Note: the PDK is modified. The flow below ran on IHP SG13G2 with a modified .lib file, in which the cells' delays, pin capacitances and power were randomly rescaled. The results are therefore not those of the original IHP SG13G2. The other PDK files (.lef, .gds, wire RC) are unchanged.

### config.mk
export PLATFORM = ihp-sg13g2
export DESIGN_NAME = rp_decouple_ctrl
export DESIGN_NICKNAME = d
export VERILOG_FILES = /design/src/rtl/rp_decouple_ctrl.sv
export SDC_FILE = /design/constraint.sdc
export NUM_CORES = 1
export LEC_CHECK = 0
export BUFFER_PORTS_ARGS = -buffer_cell sg13g2_buf_2
export CORE_MARGIN = 20
export CORE_UTILIZATION = 60
export DETAILED_ROUTE_END_ITERATION = 10
export GPL_ROUTABILITY_DRIVEN = 1
export LIB_FILES = /design/modified/sg13g2_stdcell_typ_1p20V_25C.lib
export PLACE_DENSITY = 0.92
export SLEW_MARGIN = 20
export SYNTH_ARGS = -nofsm -noshare
export SYNTH_HDL_FRONTEND = slang
export SYNTH_SLANG_ARGS = --single-unit
### constraint.sdc
create_clock -name clk -period 3.57 [get_ports clk]
set_input_delay 0.1785 -clock clk [delete_from_list [all_inputs] [get_ports clk]]
set_output_delay 0.1785 -clock clk [all_outputs]
set_load 0.05 [all_outputs]
### src/rtl/rp_decouple_ctrl.sv
// Shutdown/decouple controller for a reconfigurable partition.
// Drains AXI-Stream channels to frame boundaries and the RP AXI slave to zero
// outstanding bursts, blocks all boundary traffic, then acknowledges. Also
// throttles AR/AW issue at MAX_OUTSTANDING and bounds the drain with a timeout.
module rp_decouple_ctrl #(
  parameter int unsigned NUM_STREAMS     = 4,
  parameter int unsigned MAX_OUTSTANDING = 8,
  parameter int unsigned TIMEOUT_CYCLES  = 4096
) (
  input  logic                   clk,
  input  logic                   rst,
  input  logic                   shutdown_req,
  output logic                   shutdown_ack,
  output logic                   active,
  output logic                   timeout,
  output logic                   axi_err,
  input  logic [NUM_STREAMS-1:0] st_tvalid,
  input  logic [NUM_STREAMS-1:0] st_tready,
  input  logic [NUM_STREAMS-1:0] st_tlast,
  output logic [NUM_STREAMS-1:0] st_block,
  input  logic                   axi_arvalid,
  input  logic                   axi_arready,
  input  logic                   axi_rvalid,
  input  logic                   axi_rready,
  input  logic                   axi_rlast,
  input  logic                   axi_awvalid,
  input  logic                   axi_awready,
  input  logic                   axi_bvalid,
  input  logic                   axi_bready,
  output logic                   axi_ar_block,
  output logic                   axi_aw_block
);

  localparam int unsigned CW = $clog2(MAX_OUTSTANDING + 1);
  localparam int unsigned TW = 32;

  typedef enum logic [1:0] {
    ST_ACTIVE    = 2'd0,
    ST_DRAIN     = 2'd1,
    ST_DECOUPLED = 2'd2
  } state_t;

  state_t                 state, state_nxt;
  logic [NUM_STREAMS-1:0] in_frame, in_frame_nxt, beat, st_block_nxt;
  logic [CW-1:0]          rd_cnt, rd_cnt_nxt, wr_cnt, wr_cnt_nxt;
  logic [TW-1:0]          timer, timer_nxt;
  logic                   timeout_nxt, axi_err_nxt;
  logic                   ar_block_nxt, aw_block_nxt;
  logic                   rd_inc, rd_dec, wr_inc, wr_dec;
  logic                   drained, expired;

  // Frame tracking and outstanding-burst counters; these run in every state
  always_comb begin
    beat         = st_tvalid & st_tready;
    in_frame_nxt = (beat & ~st_tlast) | (~beat & in_frame);
    rd_inc       = axi_arvalid & axi_arready;
    rd_dec       = axi_rvalid & axi_rready & axi_rlast;
    wr_inc       = axi_awvalid & axi_awready;
    wr_dec       = axi_bvalid & axi_bready;
    rd_cnt_nxt   = rd_cnt;
    wr_cnt_nxt   = wr_cnt;
    axi_err_nxt  = axi_err;
    if (rd_inc && !rd_dec) begin
      rd_cnt_nxt = rd_cnt + CW'(1);
    end else if (rd_dec && !rd_inc) begin
      if (rd_cnt == '0) axi_err_nxt = 1'b1;
      else              rd_cnt_nxt  = rd_cnt - CW'(1);
    end
    if (wr_inc && !wr_dec) begin
      wr_cnt_nxt = wr_cnt + CW'(1);
    end else if (wr_dec && !wr_inc) begin
      if (wr_cnt == '0) axi_err_nxt = 1'b1;
      else              wr_cnt_nxt  = wr_cnt - CW'(1);
    end
  end

  // Next-state and next-output logic; abort beats done, done beats timeout
  always_comb begin
    state_nxt    = state;
    timer_nxt    = timer;
    timeout_nxt  = timeout;
    st_block_nxt = '0;
    drained      = (&st_block) && (rd_cnt == '0) && (wr_cnt == '0);
    expired      = (TIMEOUT_CYCLES != 0) && (timer == TW'(TIMEOUT_CYCLES - 1));
    case (state)
      ST_ACTIVE: begin
        if (shutdown_req) begin
          state_nxt    = ST_DRAIN;
          timer_nxt    = '0;
          timeout_nxt  = 1'b0;
          st_block_nxt = ~in_frame_nxt;
        end
      end
      ST_DRAIN: begin
        if (!shutdown_req) begin
          state_nxt = ST_ACTIVE;
        end else if (drained) begin
          state_nxt    = ST_DECOUPLED;
          st_block_nxt = '1;
        end else if (expired) begin
          state_nxt    = ST_DECOUPLED;
          timeout_nxt  = 1'b1;
          st_block_nxt = '1;
        end else begin
          timer_nxt    = timer + TW'(1);
          st_block_nxt = st_block | ~in_frame_nxt;
        end
      end
      ST_DECOUPLED: begin
        if (!shutdown_req) state_nxt    = ST_ACTIVE;
        else               st_block_nxt = '1;
      end
      default: state_nxt = ST_ACTIVE;
    endcase
    ar_block_nxt = (state_nxt != ST_ACTIVE) || (rd_cnt_nxt == CW'(MAX_OUTSTANDING));
    aw_block_nxt = (state_nxt != ST_ACTIVE) || (wr_cnt_nxt == CW'(MAX_OUTSTANDING));
  end

  // State register
  always_ff @(posedge clk) begin
    if (rst) state <= ST_ACTIVE;
    else     state <= state_nxt;
  end

  // Tracking registers and registered outputs
  always_ff @(posedge clk) begin
    if (rst) begin
      in_frame     <= '0;
      rd_cnt       <= '0;
      wr_cnt       <= '0;
      timer        <= '0;
      active       <= 1'b1;
      shutdown_ack <= 1'b0;
      timeout      <= 1'b0;
      axi_err      <= 1'b0;
      st_block     <= '0;
      axi_ar_block <= 1'b0;
      axi_aw_block <= 1'b0;
    end else begin
      in_frame     <= in_frame_nxt;
      rd_cnt       <= rd_cnt_nxt;
      wr_cnt       <= wr_cnt_nxt;
      timer        <= timer_nxt;
      active       <= (state_nxt == ST_ACTIVE);
      shutdown_ack <= (state_nxt == ST_DECOUPLED);
      timeout      <= timeout_nxt;
      axi_err      <= axi_err_nxt;
      st_block     <= st_block_nxt;
      axi_ar_block <= ar_block_nxt;
      axi_aw_block <= aw_block_nxt;
    end
  end

endmodule

### ihp-sg13g2_excerpts/config.mk
# From ihp-sg13g2/config.mk (excerpt)
# The design's config.mk overrides what is set with ?=.
export DONT_USE_CELLS += \
sg13g2_lgcp_1 \
sg13g2_sighold \
sg13g2_slgcp_1 \
sg13g2_dfrbp_2
export IO_PLACER_V ?= Metal2
export IO_PLACER_H ?= Metal3
export CORE_MARGIN ?= 17.5
export PLACE_DENSITY ?= 0.65
export MIN_ROUTING_LAYER    ?= Metal2
export MAX_ROUTING_LAYER    ?= Metal5
### ihp-sg13g2_excerpts/tech.lef
# From ihp-sg13g2/lef/sg13g2_tech.lef (excerpt)
LAYER Metal1
  TYPE ROUTING ;
  DIRECTION HORIZONTAL ;
  PITCH 0.42 ;
  WIDTH 0.16 ;
END Metal1
LAYER Metal2
  TYPE ROUTING ;
  DIRECTION VERTICAL ;
  PITCH 0.48 ;
  WIDTH 0.20 ;
END Metal2
LAYER Metal3
  TYPE ROUTING ;
  DIRECTION HORIZONTAL ;
  PITCH 0.42 ;
  WIDTH 0.20 ;
END Metal3
LAYER Metal4
  TYPE ROUTING ;
  DIRECTION VERTICAL ;
  PITCH 0.48 ;
  WIDTH 0.20 ;
END Metal4
LAYER Metal5
  TYPE ROUTING ;
  DIRECTION HORIZONTAL ;
  PITCH 0.42 ;
  WIDTH 0.20 ;
END Metal5
# From ihp-sg13g2/lef/sg13g2_stdcell.lef (excerpt)
SITE CoreSite
  CLASS CORE ;
  SIZE 0.48 BY 3.78 ;
END CoreSite
### ihp-sg13g2_excerpts/setRC.tcl
# From ihp-sg13g2/setRC.tcl (excerpt)
# kohm/um and pF/um, for estimates until the routed wires are extracted.
set_layer_rc -layer Metal2 -resistance 2.53519E-03 -capacitance 1.69121E-04
set_layer_rc -layer Metal3 -resistance 1.54329E-03 -capacitance 1.82832E-04
set_layer_rc -layer Metal4 -resistance 6.31424E-04 -capacitance 1.66454E-04
set_layer_rc -layer Metal5 -resistance 6.84051E-04 -capacitance 8.57431E-05
set_wire_rc -signal -resistance 2.07259E-03 -capacitance 1.73072E-04
set_wire_rc -clock -resistance 2.48603E-03 -capacitance 1.44812E-04
### ihp-sg13g2_excerpts/modified/cells.lib
/* Modified .lib (not the original IHP SG13G2 values) */
/* An excerpt, not the whole library; the values are the modified ones that the flow read. Cells:
   for some kinds of gate, the type with the most total area after synthesis (run 1). Some cells of
   the worst setup path after layout (run 1) are included. Some of that path's arcs have their delay
   table, with only the index points near the path's slews and loads. Where several tables fit an
   arc's edges, the slowest sets its delay; tables that set no delay on this path are left out. The
   other tables are samples, cut to their first index points. Other cells, attributes and tables are
   omitted. */
/* /design/modified/sg13g2_stdcell_typ_1p20V_25C.lib (modified) */
library (sg13g2_stdcell_typ_1p20V_25C) {
  delay_model : table_lookup;
  capacitive_load_unit (1,pf);
  leakage_power_unit : "1pW";
  time_unit : "1ns";
  voltage_unit : "1V";
  input_threshold_pct_fall : 50;
  input_threshold_pct_rise : 50;
  nom_voltage : 1.2;
  output_threshold_pct_fall : 50;
  output_threshold_pct_rise : 50;
  slew_lower_threshold_pct_fall : 20;
  slew_lower_threshold_pct_rise : 20;
  slew_upper_threshold_pct_fall : 80;
  slew_upper_threshold_pct_rise : 80;
  power_lut_template (POWER_7x7ds1) {
    variable_1 : input_transition_time;
    variable_2 : total_output_net_capacitance;
  }
  lu_table_template (TIMING_DELAY_7x7ds1) {
    variable_1 : input_net_transition;
    variable_2 : total_output_net_capacitance;
  }
  power_lut_template (passive_POWER_7x1ds1) {
    variable_1 : input_transition_time;
  }
  cell (sg13g2_a21oi_1) {
    area : 9.072;
    cell_leakage_power : 185.453;
    pin (Y) {
      direction : "output";
      function : "!((A1*A2)+B1)";
      max_capacitance : 0.3;
      timing () {
        related_pin : "A1";
        timing_sense : negative_unate;
        timing_type : combinational;
        cell_rise (TIMING_DELAY_7x7ds1) {
          index_1 ("0.0186, 0.0966");
          index_2 ("0.001, 0.0234");
          values ( \
            "0.0478484, 0.182277", \
            "0.0741008, 0.215385" \
          );
        }
      }
    }
    pin (A1) {
      direction : "input";
      capacitance : 0.00328517;
      rise_capacitance : 0.00325465;
      fall_capacitance : 0.00331569;
    }
    pin (A2) {
      direction : "input";
      capacitance : 0.00332394;
      rise_capacitance : 0.00337444;
      fall_capacitance : 0.00327344;
    }
    pin (B1) {
      direction : "input";
      capacitance : 0.00313734;
      rise_capacitance : 0.00321419;
      fall_capacitance : 0.00306049;
    }
  }
  cell (sg13g2_and2_1) {
    area : 9.072;
    cell_leakage_power : 240.818;
    pin (X) {
      direction : "output";
      function : "(A*B)";
      max_capacitance : 0.3;
    }
    pin (A) {
      direction : "input";
      capacitance : 0.00264426;
      rise_capacitance : 0.00264614;
      fall_capacitance : 0.00264237;
    }
    pin (B) {
      direction : "input";
      capacitance : 0.00263756;
      rise_capacitance : 0.00269308;
      fall_capacitance : 0.00258205;
    }
  }
  cell (sg13g2_and4_1) {
    area : 14.5152;
    pin (X) {
      direction : "output";
      function : "(A*B*C*D)";
      max_capacitance : 0.3;
      timing () {
        related_pin : "B";
        timing_sense : positive_unate;
        timing_type : combinational;
        cell_rise (TIMING_DELAY_7x7ds1) {
          index_1 ("0.3294, 0.6408");
          index_2 ("0.001, 0.0234");
          values ( \
            "0.184524, 0.259248", \
            "0.230206, 0.309995" \
          );
        }
      }
    }
    pin (A) {
      direction : "input";
      capacitance : 0.00246456;
      rise_capacitance : 0.00245066;
      fall_capacitance : 0.00247847;
    }
    pin (B) {
      direction : "input";
      capacitance : 0.00259562;
      rise_capacitance : 0.00263147;
      fall_capacitance : 0.00255976;
    }
    pin (C) {
      direction : "input";
      capacitance : 0.00259084;
      rise_capacitance : 0.00263637;
      fall_capacitance : 0.00254531;
    }
    pin (D) {
      direction : "input";
      capacitance : 0.00259912;
      rise_capacitance : 0.00265446;
      fall_capacitance : 0.00254376;
    }
  }
  cell (sg13g2_buf_1) {
    area : 7.2576;
    cell_leakage_power : 175.404;
    pin (X) {
      direction : "output";
      function : "A";
      max_capacitance : 0.3;
      timing () {
        related_pin : "A";
        timing_sense : positive_unate;
        timing_type : combinational;
        cell_rise (TIMING_DELAY_7x7ds1) {
          index_1 ("0.0186, 0.0966, 0.174, 0.3294");
          index_2 ("0.039, 0.0648");
          values ( \
            "0.177958, 0.258517", \
            "0.21602, 0.296453", \
            "0.240064, 0.320632", \
            "0.275728, 0.355933" \
          );
        }
      }
    }
    pin (A) {
      direction : "input";
      capacitance : 0.00244446;
      rise_capacitance : 0.00247615;
      fall_capacitance : 0.00241277;
    }
  }
  cell (sg13g2_dfrbpq_1) {
    area : 48.9888;
    cell_leakage_power : 587.093;
    pin (Q) {
      direction : "output";
      function : "IQ";
      max_capacitance : 0.3;
      timing () {
        related_pin : "CLK";
        timing_sense : non_unate;
        timing_type : rising_edge;
        cell_rise (TIMING_DELAY_7x7ds1) {
          index_1 ("0.0186, 0.0966");
          index_2 ("0.001, 0.0234, 0.039");
          values ( \
            "0.151623, 0.214909, 0.256926", \
            "0.188067, 0.251911, 0.29404" \
          );
        }
      }
    }
    pin (CLK) {
      direction : "input";
      capacitance : 0.0034344;
      rise_capacitance : 0.00368199;
      fall_capacitance : 0.00314555;
      internal_power () {
        rise_power (passive_POWER_7x1ds1) {
          index_1 ("0.0186, 0.0966");
          values ( \
            "0.0112677, 0.0108737" \
          );
        }
      }
    }
    pin (D) {
      direction : "input";
      capacitance : 0.00176033;
      rise_capacitance : 0.00174782;
      fall_capacitance : 0.00177285;
    }
    pin (RESET_B) {
      direction : "input";
      capacitance : 0.00630746;
      rise_capacitance : 0.00631977;
      fall_capacitance : 0.00629719;
    }
    ff (IQ,IQN) {
      clear : "RESET_B'";
      clocked_on : "CLK";
      next_state : "D";
    }
  }
  cell (sg13g2_inv_1) {
    area : 5.4432;
    cell_leakage_power : 120.966;
    pin (Y) {
      direction : "output";
      function : "!(A)";
      max_capacitance : 0.3;
      timing () {
        related_pin : "A";
        timing_sense : negative_unate;
        timing_type : combinational;
        cell_rise (TIMING_DELAY_7x7ds1) {
          index_1 ("0.0186, 0.0966");
          index_2 ("0.001, 0.0234, 0.039");
          values ( \
            "0.01748, 0.0721624, 0.108916", \
            "0.0338584, 0.108272, 0.146491" \
          );
        }
      }
    }
    pin (A) {
      direction : "input";
      capacitance : 0.00283878;
      rise_capacitance : 0.00289001;
      fall_capacitance : 0.00278755;
    }
  }
  cell (sg13g2_mux2_1) {
    area : 18.144;
    cell_leakage_power : 283.29;
    pin (X) {
      direction : "output";
      function : "(!S*A0)+(S*A1)";
      max_capacitance : 0.3;
      timing () {
        related_pin : "A0";
        timing_sense : positive_unate;
        timing_type : combinational;
        cell_rise (TIMING_DELAY_7x7ds1) {
          index_1 ("0.0186, 0.0966, 0.174");
          index_2 ("0.001, 0.0234");
          values ( \
            "0.087094, 0.164946", \
            "0.126244, 0.204463", \
            "0.152886, 0.232089" \
          );
        }
      }
    }
    pin (A0) {
      direction : "input";
      capacitance : 0.00339227;
      rise_capacitance : 0.00344407;
      fall_capacitance : 0.00334046;
    }
    pin (A1) {
      direction : "input";
      capacitance : 0.00351922;
      rise_capacitance : 0.00357082;
      fall_capacitance : 0.00346763;
    }
    pin (S) {
      direction : "input";
      capacitance : 0.00616138;
      rise_capacitance : 0.00621784;
      fall_capacitance : 0.00610492;
    }
  }
  cell (sg13g2_nand2_1) {
    area : 7.2576;
    cell_leakage_power : 91.8075;
    pin (Y) {
      direction : "output";
      function : "!(A*B)";
      max_capacitance : 0.3;
      internal_power () {
        related_pin : "B";
        rise_power (POWER_7x7ds1) {
          index_1 ("0.0186, 0.0966");
          index_2 ("0.001, 0.0234, 0.039");
          values ( \
            "0.00186061, 0.00200133, 0.00197779", \
            "0.0017151, 0.00187149, 0.00187645" \
          );
        }
      }
    }
    pin (A) {
      direction : "input";
      capacitance : 0.00337654;
      rise_capacitance : 0.00342534;
      fall_capacitance : 0.00332774;
    }
    pin (B) {
      direction : "input";
      capacitance : 0.0034844;
      rise_capacitance : 0.00362236;
      fall_capacitance : 0.00334643;
    }
  }
  cell (sg13g2_nand4_1) {
    area : 10.8864;
    pin (Y) {
      direction : "output";
      function : "!(A*B*C*D)";
      max_capacitance : 0.3;
      timing () {
        related_pin : "A";
        timing_sense : negative_unate;
        timing_type : combinational;
        cell_fall (TIMING_DELAY_7x7ds1) {
          index_1 ("0.0966, 0.174");
          index_2 ("0.0234, 0.039");
          values ( \
            "0.237161, 0.345369", \
            "0.266416, 0.375305" \
          );
        }
      }
    }
    pin (A) {
      direction : "input";
      capacitance : 0.00335911;
      rise_capacitance : 0.00339589;
      fall_capacitance : 0.00332231;
    }
    pin (B) {
      direction : "input";
      capacitance : 0.0035221;
      rise_capacitance : 0.00363517;
      fall_capacitance : 0.00340902;
    }
    pin (C) {
      direction : "input";
      capacitance : 0.00354401;
      rise_capacitance : 0.00367195;
      fall_capacitance : 0.00341607;
    }
    pin (D) {
      direction : "input";
      capacitance : 0.00350923;
      rise_capacitance : 0.00365189;
      fall_capacitance : 0.00336658;
    }
  }
  cell (sg13g2_nor2_1) {
    area : 7.2576;
    cell_leakage_power : 144.287;
    pin (Y) {
      direction : "output";
      function : "!(A+B)";
      max_capacitance : 0.3;
      internal_power () {
        related_pin : "B";
        rise_power (POWER_7x7ds1) {
          index_1 ("0.0186, 0.0966");
          index_2 ("0.001, 0.0234, 0.039");
          values ( \
            "0.00154586, 0.001835, 0.00183673", \
            "0.00148813, 0.00165971, 0.00168429" \
          );
        }
      }
    }
    pin (A) {
      direction : "input";
      capacitance : 0.00392248;
      rise_capacitance : 0.00388571;
      fall_capacitance : 0.00395924;
    }
    pin (B) {
      direction : "input";
      capacitance : 0.00376559;
      rise_capacitance : 0.00386067;
      fall_capacitance : 0.00367049;
    }
  }
  cell (sg13g2_nor4_1) {
    area : 10.8864;
    pin (Y) {
      direction : "output";
      function : "!(A+B+C+D)";
      max_capacitance : 0.3;
      timing () {
        related_pin : "C";
        timing_sense : negative_unate;
        timing_type : combinational;
        cell_fall (TIMING_DELAY_7x7ds1) {
          index_1 ("0.174, 0.3294");
          index_2 ("0.001, 0.0234");
          values ( \
            "0.0930349, 0.200119", \
            "0.120628, 0.267038" \
          );
        }
      }
    }
    pin (A) {
      direction : "input";
      capacitance : 0.00385291;
      rise_capacitance : 0.0038086;
      fall_capacitance : 0.00389721;
    }
    pin (B) {
      direction : "input";
      capacitance : 0.00387387;
      rise_capacitance : 0.00386209;
      fall_capacitance : 0.00388563;
    }
    pin (C) {
      direction : "input";
      capacitance : 0.00383431;
      rise_capacitance : 0.00385216;
      fall_capacitance : 0.00381644;
    }
    pin (D) {
      direction : "input";
      capacitance : 0.00365404;
      rise_capacitance : 0.00377255;
      fall_capacitance : 0.00353554;
    }
  }
  cell (sg13g2_o21ai_1) {
    area : 9.072;
    cell_leakage_power : 201.358;
    pin (Y) {
      direction : "output";
      function : "!((A1+A2)*B1)";
      max_capacitance : 0.3;
      timing () {
        related_pin : "A1";
        timing_sense : negative_unate;
        timing_type : combinational;
        cell_rise (TIMING_DELAY_7x7ds1) {
          index_1 ("0.0186, 0.0966");
          index_2 ("0.001, 0.0234, 0.039");
          values ( \
            "0.0681783, 0.2281, 0.337604", \
            "0.0972553, 0.261153, 0.370945" \
          );
        }
      }
    }
    pin (A1) {
      direction : "input";
      capacitance : 0.00306811;
      rise_capacitance : 0.0031524;
      fall_capacitance : 0.00298382;
    }
    pin (A2) {
      direction : "input";
      capacitance : 0.00303995;
      rise_capacitance : 0.00321006;
      fall_capacitance : 0.00286983;
    }
    pin (B1) {
      direction : "input";
      capacitance : 0.00292076;
      rise_capacitance : 0.00300265;
      fall_capacitance : 0.00283887;
    }
  }
  cell (sg13g2_or3_1) {
    area : 12.7008;
    cell_leakage_power : 121.923;
    pin (X) {
      direction : "output";
      function : "(A+B+C)";
      max_capacitance : 0.3;
      timing () {
        related_pin : "A";
        timing_sense : positive_unate;
        timing_type : combinational;
        cell_rise (TIMING_DELAY_7x7ds1) {
          index_1 ("0.0186, 0.0966, 0.174");
          index_2 ("0.001, 0.0234, 0.039");
          values ( \
            "0.0471262, 0.0965038, 0.128412", \
            "0.0769727, 0.126638, 0.158517", \
            "0.0972645, 0.147727, 0.179579" \
          );
        }
      }
    }
    pin (A) {
      direction : "input";
      capacitance : 0.00274988;
      rise_capacitance : 0.0027611;
      fall_capacitance : 0.00273868;
    }
    pin (B) {
      direction : "input";
      capacitance : 0.00267929;
      rise_capacitance : 0.00271824;
      fall_capacitance : 0.00264033;
    }
    pin (C) {
      direction : "input";
      capacitance : 0.00254726;
      rise_capacitance : 0.00264935;
      fall_capacitance : 0.00244519;
    }
  }
  cell (sg13g2_tiehi) {
    area : 7.2576;
    cell_leakage_power : 99.293;
    pin (L_HI) {
      direction : "output";
      function : "1";
    }
  }
  cell (sg13g2_xnor2_1) {
    area : 14.5152;
    cell_leakage_power : 210.348;
    pin (Y) {
      direction : "output";
      function : "!(A^B)";
      max_capacitance : 0.3;
      timing () {
        related_pin : "B";
        timing_sense : positive_unate;
        timing_type : combinational;
        when : "A";
        cell_fall (TIMING_DELAY_7x7ds1) {
          index_1 ("0.0186, 0.0966, 0.174");
          index_2 ("0.001, 0.0234, 0.039");
          values ( \
            "0.0863279, 0.195828, 0.272174", \
            "0.12475, 0.237145, 0.313756", \
            "0.149698, 0.263482, 0.340066" \
          );
        }
      }
    }
    pin (A) {
      direction : "input";
      capacitance : 0.00517205;
      rise_capacitance : 0.00520258;
      fall_capacitance : 0.00514151;
    }
    pin (B) {
      direction : "input";
      capacitance : 0.00468125;
      rise_capacitance : 0.00470084;
      fall_capacitance : 0.00466165;
    }
  }
}
Results with the modified .lib:
The excerpt's cells in the synthesized netlist (run 1).
Instances and area: dfrbpq_1 (number 55, area of all instances 2694.4 um2); nor2_1 (number 43, area of all instances 312.1 um2); nand2_1 (number 32, area of all instances 232.2 um2); xnor2_1 (number 15, area of all instances 217.7 um2); a21oi_1 (number 23, area of all instances 208.7 um2); o21ai_1 (number 20, area of all instances 181.4 um2); nand4_1 (number 13, area of all instances 141.5 um2); buf_1 (number 17, area of all instances 123.4 um2); nor4_1 (number 11, area of all instances 119.8 um2); and2_1 (number 13, area of all instances 117.9 um2); inv_1 (number 19, area of all instances 103.4 um2); and4_1 (number 5, area of all instances 72.6 um2); or3_1 (number 5, area of all instances 63.5 um2); mux2_1 (number 3, area of all instances 54.4 um2); tiehi (number 1, area of all instances 7.3 um2); other types (20) (number 109, area of all instances 1333.4 um2); all cells (number 384, area of all instances 5983.7 um2).

Slew, load and delay along the final worst setup path (run 1). Loads are pin plus wire capacitance. Wire resistance can move a delay away from a plain table lookup.

Path kind: register to register. Clock arrival at the launching flip-flop: 0.2684 ns.

Arcs: dfrbpq_1 (arc CLK -> Q, edges rise -> rise, input wire delay 0.0000 ns, input transition 0.0601 ns, output load 0.0255 pF, arc delay 0.2401 ns); nand4_1 (arc A -> Y, edges rise -> fall, input wire delay 0.0004 ns, input transition 0.1061 ns, output load 0.0321 pF, arc delay 0.3005 ns); nor4_2 (arc C -> Y, edges fall -> rise, input wire delay 0.0006 ns, input transition 0.3264 ns, output load 0.0288 pF, arc delay 0.4176 ns); and4_1 (arc B -> X, edges rise -> rise, input wire delay 0.0007 ns, input transition 0.3911 ns, output load 0.0191 pF, arc delay 0.2547 ns); buf_1 (arc A -> X, edges rise -> rise, input wire delay 0.0000 ns, input transition 0.0901 ns, output load 0.0523 pF, arc delay 0.2540 ns); buf_1 (arc A -> X, edges rise -> rise, input wire delay 0.0003 ns, input transition 0.2435 ns, output load 0.0407 pF, arc delay 0.2610 ns); nor4_1 (arc C -> Y, edges rise -> fall, input wire delay 0.0008 ns, input transition 0.1924 ns, output load 0.0057 pF, arc delay 0.1198 ns); xnor2_1 (arc B -> Y, edges fall -> fall, input wire delay 0.0000 ns, input transition 0.0870 ns, output load 0.0042 pF, arc delay 0.1361 ns); nor2_1 (arc B -> Y, edges fall -> rise, input wire delay 0.0000 ns, input transition 0.0671 ns, output load 0.0040 pF, arc delay 0.0839 ns).

Arrival time: 2.3388 ns. Data required time: 3.7165 ns. Setup slack: 1.3777 ns.

Results with the modified .lib:
==> results of run 1 <==
-- report_power, final --
part | internal (mW) | switching, mW
clock | 0.0846 | 0.140
sequential | 0.860 | 0.00919
combinational | 0.0249 | 0.0660
total | 0.970 | 0.215
-- layout make-up --
| class | instances | area (um^2) | area share |
|---|---|---|---|
| multi-input cells | 286 | 2921 | 0.4360 |
| repair buffers | 52 | 437.3 | 0.06526 |
| flip-flops and latches | 55 | 2694 | 0.4021 |
| inverters | 19 | 103.4 | 0.01543 |
| clock buffers | 10 | 145.2 | 0.02166 |
| tie cells | 55 | 399.2 | 0.05957 |
-- layer usage --
layer,GRT usage,vias to the layer above,part of all wire
Metal5,0,-,0.010
Metal4,0.001432,8,0.058
Metal3,0.1046,120,0.40
Metal2,0.2055,1233,0.54
Metal1,-,1513,-
-- worst max-delay path, cell delays in order (launching register included) --
cell and delay [ns]:
dfrbpq_1 0.24, nand4_1 0.30, nor4_2 0.42, and4_1 0.25, buf_1 0.25, buf_1 0.26
nor4_1 0.12, xnor2_1 0.14, nor2_1 0.08
-- metrics by stage --
stage / utilization / worst slack [ns] / std cells
floorplan: - / 2.062 / 438
CTS: 0.7136 / 1.392 / 477
finish: 0.7136 / 1.378 / 477
detailed placement: 0.6982 / 1.445 / 467
global placement: 0.6982 / 1.579 / 467
global route: 0.7136 / 1.184 / 477
-- sequential cells by signal, summed over array words and instances (netlist names) --
name          count
active            1
axi_ar_block      1
axi_aw_block      1
axi_err           1
in_frame          4
rd_cnt            4
shutdown_ack      1
st_block          4
state             1
timeout           1
timer            32
wr_cnt            4
-- final timing paths --
check | cells past startpoint | slack (ns) | to
worst min-delay path | 2 | 0.11 | wr_cnt[2]
worst max-delay path | 8 | 1.38 | timer[10]
worst max register to register | 8 | 1.38 | timer[10]
worst min register to register | 2 | 0.31 | timeout
-- cell usage in the layout, fill, tap and decap left out, drive strengths merged --
| cell type | netlist | layout |
|---|---|---|
| a221oi | 3 | 3 |
| nand3b | 8 | 8 |
| nor2 | 43 | 43 |
| and3 | 7 | 7 |
| nand2 | 33 | 33 |
| xor2 | 6 | 6 |
| nand2b | 4 | 4 |
| o21ai | 20 | 20 |
| or4 | 3 | 3 |
| nand3 | 20 | 20 |
| xnor2 | 15 | 15 |
| nor2b | 4 | 4 |
| dfrbpq | 55 | 55 |
| mux2 | 3 | 3 |
| a22oi | 4 | 4 |
| inv | 19 | 19 |
| or3 | 5 | 5 |
| tiehi | 1 | 55 |
| and4 | 5 | 5 |
| a21oi | 28 | 28 |
| nand4 | 13 | 13 |
| and2 | 13 | 13 |
| or2 | 3 | 3 |
| nor3 | 25 | 25 |
| a21o | 7 | 7 |
| buf | 23 | 62 |
| nor4 | 14 | 14 |
-- cells by family (layout without fill, tap and decap cells) --
logic type                after synthesis  count (layout)
other                                   1              55
AOI/OAI and AO/OA                      62              62
muxes                                   3               3
and+or+nand+nor                       200             200
xor gates and xnor gates               21              21
buffers and inverters                  42              81
DFF                                    55              55
==> out/metrics.cfg, run 1 <==
[clock_network]
ctsHoldBuffers=0
cts_max_level=3
clock-sinks=55
cts_resized=0
clk_latency_ns=0.27
numCtsBuffers=9
clk_pin_slew_worst_paths_ns=0.06
cts_setup_buffers=0
cts_max_path_buffers=2
cts-root-buf=buf_4
cts_tree=done

[setup_path]
timing.rr.start=timer[6]
cp-startpoint=timer[6]
cp-end-kind=flop
arrival_ns=2.34
cp-start-kind=flop
critical_path_required_ns=3.72
crit_fanout=7
critical_path_class=flop to flop

[yosys]
synth_compound_area_frac=0.1067
syn_area_um2=5984
synth-simple-area-share=0.3214
synth_area_leaders=dfrbpq_1 45%, nor2_1 5.2%, nand2_1 3.9%
syn_area_per_cell_um2=15.58
synth-xor-area-share=0.05094
synth_cell_types=35
synth_mux_area_frac=0.009097
yosysWarnings=1
synthFlopType=dfrbpq_1
postSynthRegisterBits=55
synth_cells=384
synth_most_common_cell=dfrbpq_1
synth_top_area_frac=0.4503
synth_comb_area_leader=simple AND/OR/NAND/NOR gates
yosys.area.top_type=dfrbpq_1
yosys-top-cells-count=55 x dfrbpq_1, 43 x nor2_1, 32 x nand2_1
ys_seq_area_frac=0.4503

[die]
core_um2=9390
tap-cell-count=0
start_util=0.6373
io_pins=34
die_h_um=139.9
die_w_um=139.9
dieArea_um2=19560
rows=25

[sta]
min_period_ns=2.192
drv_fanout=0
hold_violations=0
setup-tns-final_ns=0
period_share=0.6141
finClkSkew_ns=0.007297
worst_pin_slew_ns=0.3911
whs_ns=0.1102
grt_setup_unrepaired=no
drv_slew=0
maxSlewHeadroom=0.8440
finalSetupViolations=0
maxClockFrequency_mhz=456.1

[pwr]
leakage_nw=307.2
finalPower_mw=1.185
ir_drop_mv=1.573
p_per_area_nw_per_um2=176.9

[route]
ant_nets=0
routed-wl-metal3_um=4104
post_drt_wl_per_cell_um=21.72
vias_per_cell=6.025
drc=0
drt_wl_total_um=10360
wl_metal4_um=605
wl_metal2_um=5547
dr_total_vias=2874
drt-pass1-iter-count=4
drt_iter0_drc=195

[outcome]
outcome=completed

[layout]
diodes=0
syn_to_final_growth_pct=11.98
final_layout_size_suffix_gt1_frac=0.1237
n_fill_cell=456
fin_nets=502
fin_area_um2=6701

[placement]
routabilityCongestion=0.5161
io_buffer_count=33
detailed_place.area_um2=6555
dp_hpwl_um=8108

[min_path]
hold_path_class=input port to flop
hold_start=rst

[global_routing]
grt_overflow=0
grt_start_max_net_pins=9
grt_pass1_vias=2758
groute.usage.overall=0.07464
antenna_found_initial=0
grt_pass1_wl_um=16800

[job]
maxCapViolations=0

No activity file was read; power rests on OpenSTA's default activity.
==> run 2, diff against run 1 <==
--- a/config.mk
+++ b/config.mk
@@ -7,11 +7,11 @@
 export LEC_CHECK = 0
 export BUFFER_PORTS_ARGS = -buffer_cell sg13g2_buf_2
 export CORE_MARGIN = 20
-export CORE_UTILIZATION = 60
+export CORE_UTILIZATION = 59
 export DETAILED_ROUTE_END_ITERATION = 10
 export GPL_ROUTABILITY_DRIVEN = 1
 export LIB_FILES = /design/modified/sg13g2_stdcell_typ_1p20V_25C.lib
-export PLACE_DENSITY = 0.92
+export PLACE_DENSITY = 0.9
 export SLEW_MARGIN = 20
 export SYNTH_ARGS = -nofsm -noshare
 export SYNTH_HDL_FRONTEND = slang
==> constraint.sdc (replaced) <==
create_clock -name clk -period 2.3 [get_ports clk]
set_input_delay 0.115 -clock clk [delete_from_list [all_inputs] [get_ports clk]]
set_output_delay 0.115 -clock clk [all_outputs]
set_load 0.05 [all_outputs]
Results with the modified .lib:
==> run 2 against run 1 <==
Against the previous run: first-iteration DRC count is 30% lower; utilization is 0.61 points lower; flip-flop and latch count is the same; total power is 55% higher; fmax grew 12%; critical path type unchanged.
==> out/metrics.cfg, run 2 (synthesized netlist as in run 1, its figures left out) <==
[global_routing]
groute.usage.overall=0.07149  ; was 0.07464
grt_start_max_net_pins=9  ; unchanged
grt_pass1_vias=2808  ; was 2758
grt_pass1_wl_um=16320  ; was 16800 um
grt_overflow=0  ; unchanged
antenna_found_initial=0  ; unchanged

[placement]
dp_cells=468  ; was 467
dp_hpwl_um=7945  ; was 8108 um
place_worst_setup_slack_ns=0.3657  ; was 1.445 ns
io_buffer_count=33  ; unchanged
routabilityCongestion=0.5203  ; was 0.5161

[sta]
hold_violations=0  ; unchanged
maxSlewHeadroom=0.7918  ; was 0.8440
setup_ws_ns=0.3423  ; was 1.378 ns
period_share=0.8512  ; was 0.6141
setup-tns-final_ns=0  ; unchanged
drv_slew=0  ; unchanged
finClkSkew_ns=0.009568  ; was 0.007297 ns
whs_ns=0.08498  ; was 0.1102 ns
maxClockFrequency_mhz=510.8  ; was 456.1 MHz
grt_setup_unrepaired=no  ; unchanged
min_period_ns=1.958  ; was 2.192 ns
drv_fanout=0  ; unchanged
finalSetupViolations=0  ; unchanged
worst_pin_slew_ns=0.5222  ; was 0.3911 ns

[pwr]
ir_drop_mv=5.250  ; was 1.573 mV
p_per_area_nw_per_um2=274.3  ; was 176.9 nW/um^2
finalPower_mw=1.840  ; was 1.185 mW
leakage_nw=323.0  ; was 307.2 nW

[die]
die_h_um=140.7  ; was 139.9 um
dieArea_um2=19800  ; was 19560 um^2
die_w_um=140.7  ; was 139.9 um
rows=25  ; unchanged
tap-cell-count=0  ; unchanged
core_um2=9480  ; was 9390 um^2
start_util=0.6312  ; was 0.6373
io_pins=34  ; unchanged

[route]
drc=0  ; unchanged
vias_per_cell=5.983  ; was 6.025
drt-pass1-iter-count=4  ; unchanged
ant_nets=0  ; unchanged
post_drt_wl_per_cell_um=20.81  ; was 21.72 um
drt_iter0_drc=137  ; was 195
drt_wl_total_um=9949  ; was 10360 um
dr_total_vias=2860  ; was 2874

[min_path]
hold_path_class=input port to flop  ; unchanged

[layout]
instances_no_fill=478  ; was 477
top_register=timer  ; unchanged
fin_nets=503  ; was 502
layout_common_cells=55 x dfrbpq_1, 55 x tiehi, 43 x nor2_1, 33 x buf_2, 32 x nand2_1  ; unchanged
final_layout_size_suffix_gt1_frac=0.1234  ; was 0.1237
diodes=0  ; unchanged
largest_register_ffs=32  ; unchanged
syn_to_final_growth_pct=12.10  ; was 11.98%

[setup_path]
arrival_ns=2.10  ; was 2.34 ns
cp-end-kind=flop  ; unchanged
critPathSlowestCell=nor4_2  ; unchanged
crit_buf_inv=1  ; was 2
cp_top_family=simple AND/OR/NAND/NOR gates  ; unchanged
critical_path_required_ns=2.44  ; was 3.72 ns
path_cells=nand4_1, nor4_2, and4_1, buf_1, nor4_1, xnor2_1, nor2_1  ; was nand4_1, nor4_2, and4_1, buf_1, buf_1, nor4_1, xnor2_1, nor2_1
cpPeakStageDelay_ns=0.40  ; was 0.42 ns
cp-start-kind=flop  ; unchanged
critical_path_class=flop to flop  ; unchanged
crit_fanout=8  ; was 7

[job]
maxCapViolations=0  ; unchanged

[clock_network]
numCtsBuffers=9  ; unchanged
clk_latency_ns=0.28  ; was 0.27 ns
cts-root-buf=buf_4  ; unchanged
cts_resized=0  ; unchanged
clock-sinks=55  ; unchanged
cts_max_level=3  ; unchanged
cts_setup_buffers=0  ; unchanged
clk_pin_slew_worst_paths_ns=0.06  ; about the same
ctsHoldBuffers=0  ; unchanged
cts_max_path_buffers=2  ; unchanged
cts_tree=done  ; unchanged

[outcome]
outcome=completed  ; unchanged

==> run 2: report_power, final <==
part           total, mW  internal, mW  switching [mW]
sequential          1.35          1.34          0.0137
combinational      0.142        0.0389           0.103
clock              0.348         0.131           0.217
total               1.84          1.51           0.334
==> run 2: area by class of cell <==
type / instances / area [um^2]
Inverter: 19 / 103.4
Sequential cell: 55 / 2694
Clock buffer: 10 / 145.2
Tie cell: 55 / 399.2
Timing Repair Buffer: 53 / 444.5
Fill cell: 443 / 2772
Multi-Input combinational cell: 286 / 2921
==> run 2: worst paths after layout <==
check	from	endpoint	slack (ns)	cells after the start
max reg2reg	timer[6]	timer[8]	0.34	7
max	timer[6]	timer[8]	0.34	7
min reg2reg	timeout	timeout	0.33	2
min	st_tlast[0]	in_frame[0]	0.08	4
==> run 2: stage by stage <==
step / cell area (um^2) / util
final: 6708 / 0.7076
after global routing: 6708 / 0.7076
after CTS: 6708 / 0.7076
after detailed placement: 6563 / 0.6922
after global placement: 6563 / 0.6922
after floorplan: 6376 / -
==> run 2: worst register-to-register path, stage delays in order (launching register included) <==
cell and delay, ns:
dfrbpq_1 0.24, nand4_1 0.28, nor4_2 0.40, and4_1 0.32, buf_1 0.22, nor4_1 0.11, xnor2_1 0.14, nor2_1 0.11
==> run 2: layer usage <==
layer	vias to the layer above	GRT usage	wire, um
Metal5	-	0	0
Metal4	0	0	329
Metal3	84	0.1067	4287
Metal2	1255	0.1898	5333
Metal1	1521	-	-
==> run 3, diff against run 2 <==
--- a/config.mk
+++ b/config.mk
@@ -7,11 +7,11 @@
 export LEC_CHECK = 0
 export BUFFER_PORTS_ARGS = -buffer_cell sg13g2_buf_2
 export CORE_MARGIN = 20
-export CORE_UTILIZATION = 59
+export CORE_UTILIZATION = 50
 export DETAILED_ROUTE_END_ITERATION = 10
 export GPL_ROUTABILITY_DRIVEN = 1
 export LIB_FILES = /design/modified/sg13g2_stdcell_typ_1p20V_25C.lib
-export PLACE_DENSITY = 0.9
+export PLACE_DENSITY = 0.79
 export SLEW_MARGIN = 20
 export SYNTH_ARGS = -nofsm -noshare
 export SYNTH_HDL_FRONTEND = slang
Results with the modified .lib:
==> run 3 against run 2 <==
Against the previous run: sequential power barely moved; flip-flop and latch count did not move; combinational power barely moved; clock-buffer cell count did not move; cell count did not move; critical path depth did not move.
==> out/metrics.cfg, run 3 (synthesized netlist as in run 1, its figures left out) <==
[clock_network]
cts_max_path_buffers=2  ; unchanged
numCtsBuffers=9  ; unchanged
cts_tree=done  ; unchanged
cts-root-buf=buf_4  ; unchanged
clk_latency_ns=0.28  ; about the same
clk_pin_slew_worst_paths_ns=0.06  ; about the same
clock-sinks=55  ; unchanged
cts_max_level=3  ; unchanged
cts_resized=0  ; unchanged
ctsHoldBuffers=0  ; unchanged
cts_setup_buffers=0  ; unchanged

[die]
tap-cell-count=0  ; unchanged
die_h_um=149.4  ; was 140.7 um
dieArea_um2=22320  ; was 19800 um^2
rows=28  ; was 25
start_util=0.5189  ; was 0.6312
die_w_um=149.4  ; was 140.7 um
io_pins=34  ; unchanged
core_um2=11530  ; was 9480 um^2

[sta]
drv_slew=0  ; unchanged
drv_fanout=0  ; unchanged
grt_setup_unrepaired=no  ; unchanged
maxClockFrequency_mhz=534.1  ; was 510.8 MHz
worst_pin_slew_ns=0.5399  ; was 0.5222 ns
hold_violations=0  ; unchanged
finClkSkew_ns=0.005393  ; was 0.009568 ns
finalSetupViolations=0  ; unchanged
min_period_ns=1.872  ; was 1.958 ns
period_share=0.8140  ; was 0.8512
maxSlewHeadroom=0.7847  ; was 0.7918
setup-tns-final_ns=0  ; unchanged

[route]
drt_wl_total_um=9896  ; was 9949 um
ant_nets=0  ; unchanged
drt_iter0_drc=146  ; was 137
drc=0  ; unchanged
post_drt_wl_per_cell_um=20.70  ; was 20.81 um
dr_total_vias=2817  ; was 2860
drt-pass1-iter-count=4  ; unchanged
vias_per_cell=5.893  ; was 5.983

[layout]
final_util=0.5817  ; was 0.7076
final_layout_size_suffix_gt1_frac=0.1234  ; unchanged
fin_nets=503  ; unchanged
fin_area_um2=6708  ; unchanged
top_register=timer  ; unchanged
layout_common_cells=55 x dfrbpq_1, 55 x tiehi, 43 x nor2_1, 33 x buf_2, 32 x nand2_1  ; unchanged
largest_register_ffs=32  ; unchanged
syn_to_final_growth_pct=12.10  ; unchanged
diodes=0  ; unchanged
instances_no_fill=478  ; unchanged

[min_path]
hold_start=st_tlast[2]  ; was st_tlast[0]
hold_path_class=input port to flop  ; unchanged
hold_path_end=in_frame[2]  ; was in_frame[0]
worstHoldPathCells=4  ; unchanged

[placement]
dp_hpwl_um=7833  ; was 7945 um
dp_cells=468  ; unchanged
io_buffer_count=33  ; unchanged
routabilityCongestion=0.4531  ; was 0.5203
detailed_place.area_um2=6563  ; unchanged

[setup_path]
timing.rr.start=timer[1]  ; was timer[6]
cp-startpoint=timer[1]  ; was timer[6]
rrSetupSlack_ns=0.43  ; was 0.34 ns
timing.rr.end=timer[3]  ; was timer[8]
critical_path_class=flop to flop  ; unchanged
cp-start-kind=flop  ; unchanged
cpPeakStageDelay_ns=0.36  ; was 0.40 ns
critPathSlowestCell=nor4_2  ; unchanged
arrival_ns=2.02  ; was 2.10 ns
r2r_cells=7  ; unchanged
crit_fanout=8  ; unchanged
path_cells=nand4_1, nor4_2, and4_1, buf_1, nor3_2, xnor2_1, nor2_1  ; was nand4_1, nor4_2, and4_1, buf_1, nor4_1, xnor2_1, nor2_1
cp-end-kind=flop  ; unchanged
critical_path_required_ns=2.45  ; was 2.44 ns

[outcome]
outcome=completed  ; unchanged

[pwr]
ir_drop_mv=4.379  ; was 5.250 mV
finalPower_mw=1.838  ; was 1.840 mW
leakage_nw=532.0  ; was 323.0 nW
p_per_area_nw_per_um2=274.0  ; was 274.3 nW/um^2

[global_routing]
grt_overflow=0  ; unchanged
antenna_found_initial=0  ; unchanged
grt_pass1_wl_um=16170  ; was 16320 um
grt_start_max_net_pins=9  ; unchanged
grt_pass1_vias=2734  ; was 2808
groute.usage.overall=0.06271  ; was 0.07149

[job]
maxCapViolations=0  ; unchanged

[run 3: power breakdown]
| part | switching, mW | total [mW] | internal, mW |
|---|---|---|---|
| Combinational | 0.101 | 0.140 | 0.0389 |
| Clock | 0.217 | 0.349 | 0.131 |
| Sequential | 0.0136 | 1.35 | 1.34 |
| Total | 0.332 | 1.84 | 1.51 |
[run 3: worst max-delay path, delay by kind of cell, from the launching register on]
| family | cells | cell delay (ns) |
|---|---|---|
| flops | 1 | 0.23 |
| buf+inv | 1 | 0.27 |
| simple gates | 5 | 1.10 |
| xor+xnor | 1 | 0.14 |
[run 3: per-stage QoR]
stage	hold slack [ns]	worst slack, ns
6_report	0.09493	0.4279
3_5_place_dp	0.3078	0.4656
3_3_place_gp	0.3082	0.5567
5_1_grt	0.09849	0.2715
2_1_floorplan	0.2728	0.7918
4_1_cts	0.08759	0.4362
[run 3: worst max-delay path by stage]
stage | end | cells after the start | slack, ns
after floorplan | timer[19] | 8 | 0.79
after global placement | timer[31] | 7 | 0.56
after detailed placement | timer[23] | 7 | 0.47
after CTS | timer[3] | 7 | 0.44
after global routing | timer[1] | 7 | 0.27
final | timer[3] | 7 | 0.43
[run 3: area by class of cell]
cell class / instances / area (um^2)
Fill cell: 629 / 4824
Multi-Input combinational cell: 286 / 2921
Sequential cell: 55 / 2694
Timing Repair Buffer: 53 / 444.5
Tie cell: 55 / 399.2
Clock buffer: 10 / 145.2
Inverter: 19 / 103.4
[run 3: per-layer routing]
layer   vias up  global-route usage  wire length [um]
Metal5        -                   0                 0
Metal4        0           0.0002098               399
Metal1     1521                   -                 -
Metal2     1230              0.1653              5209
Metal3       66             0.09396              4288
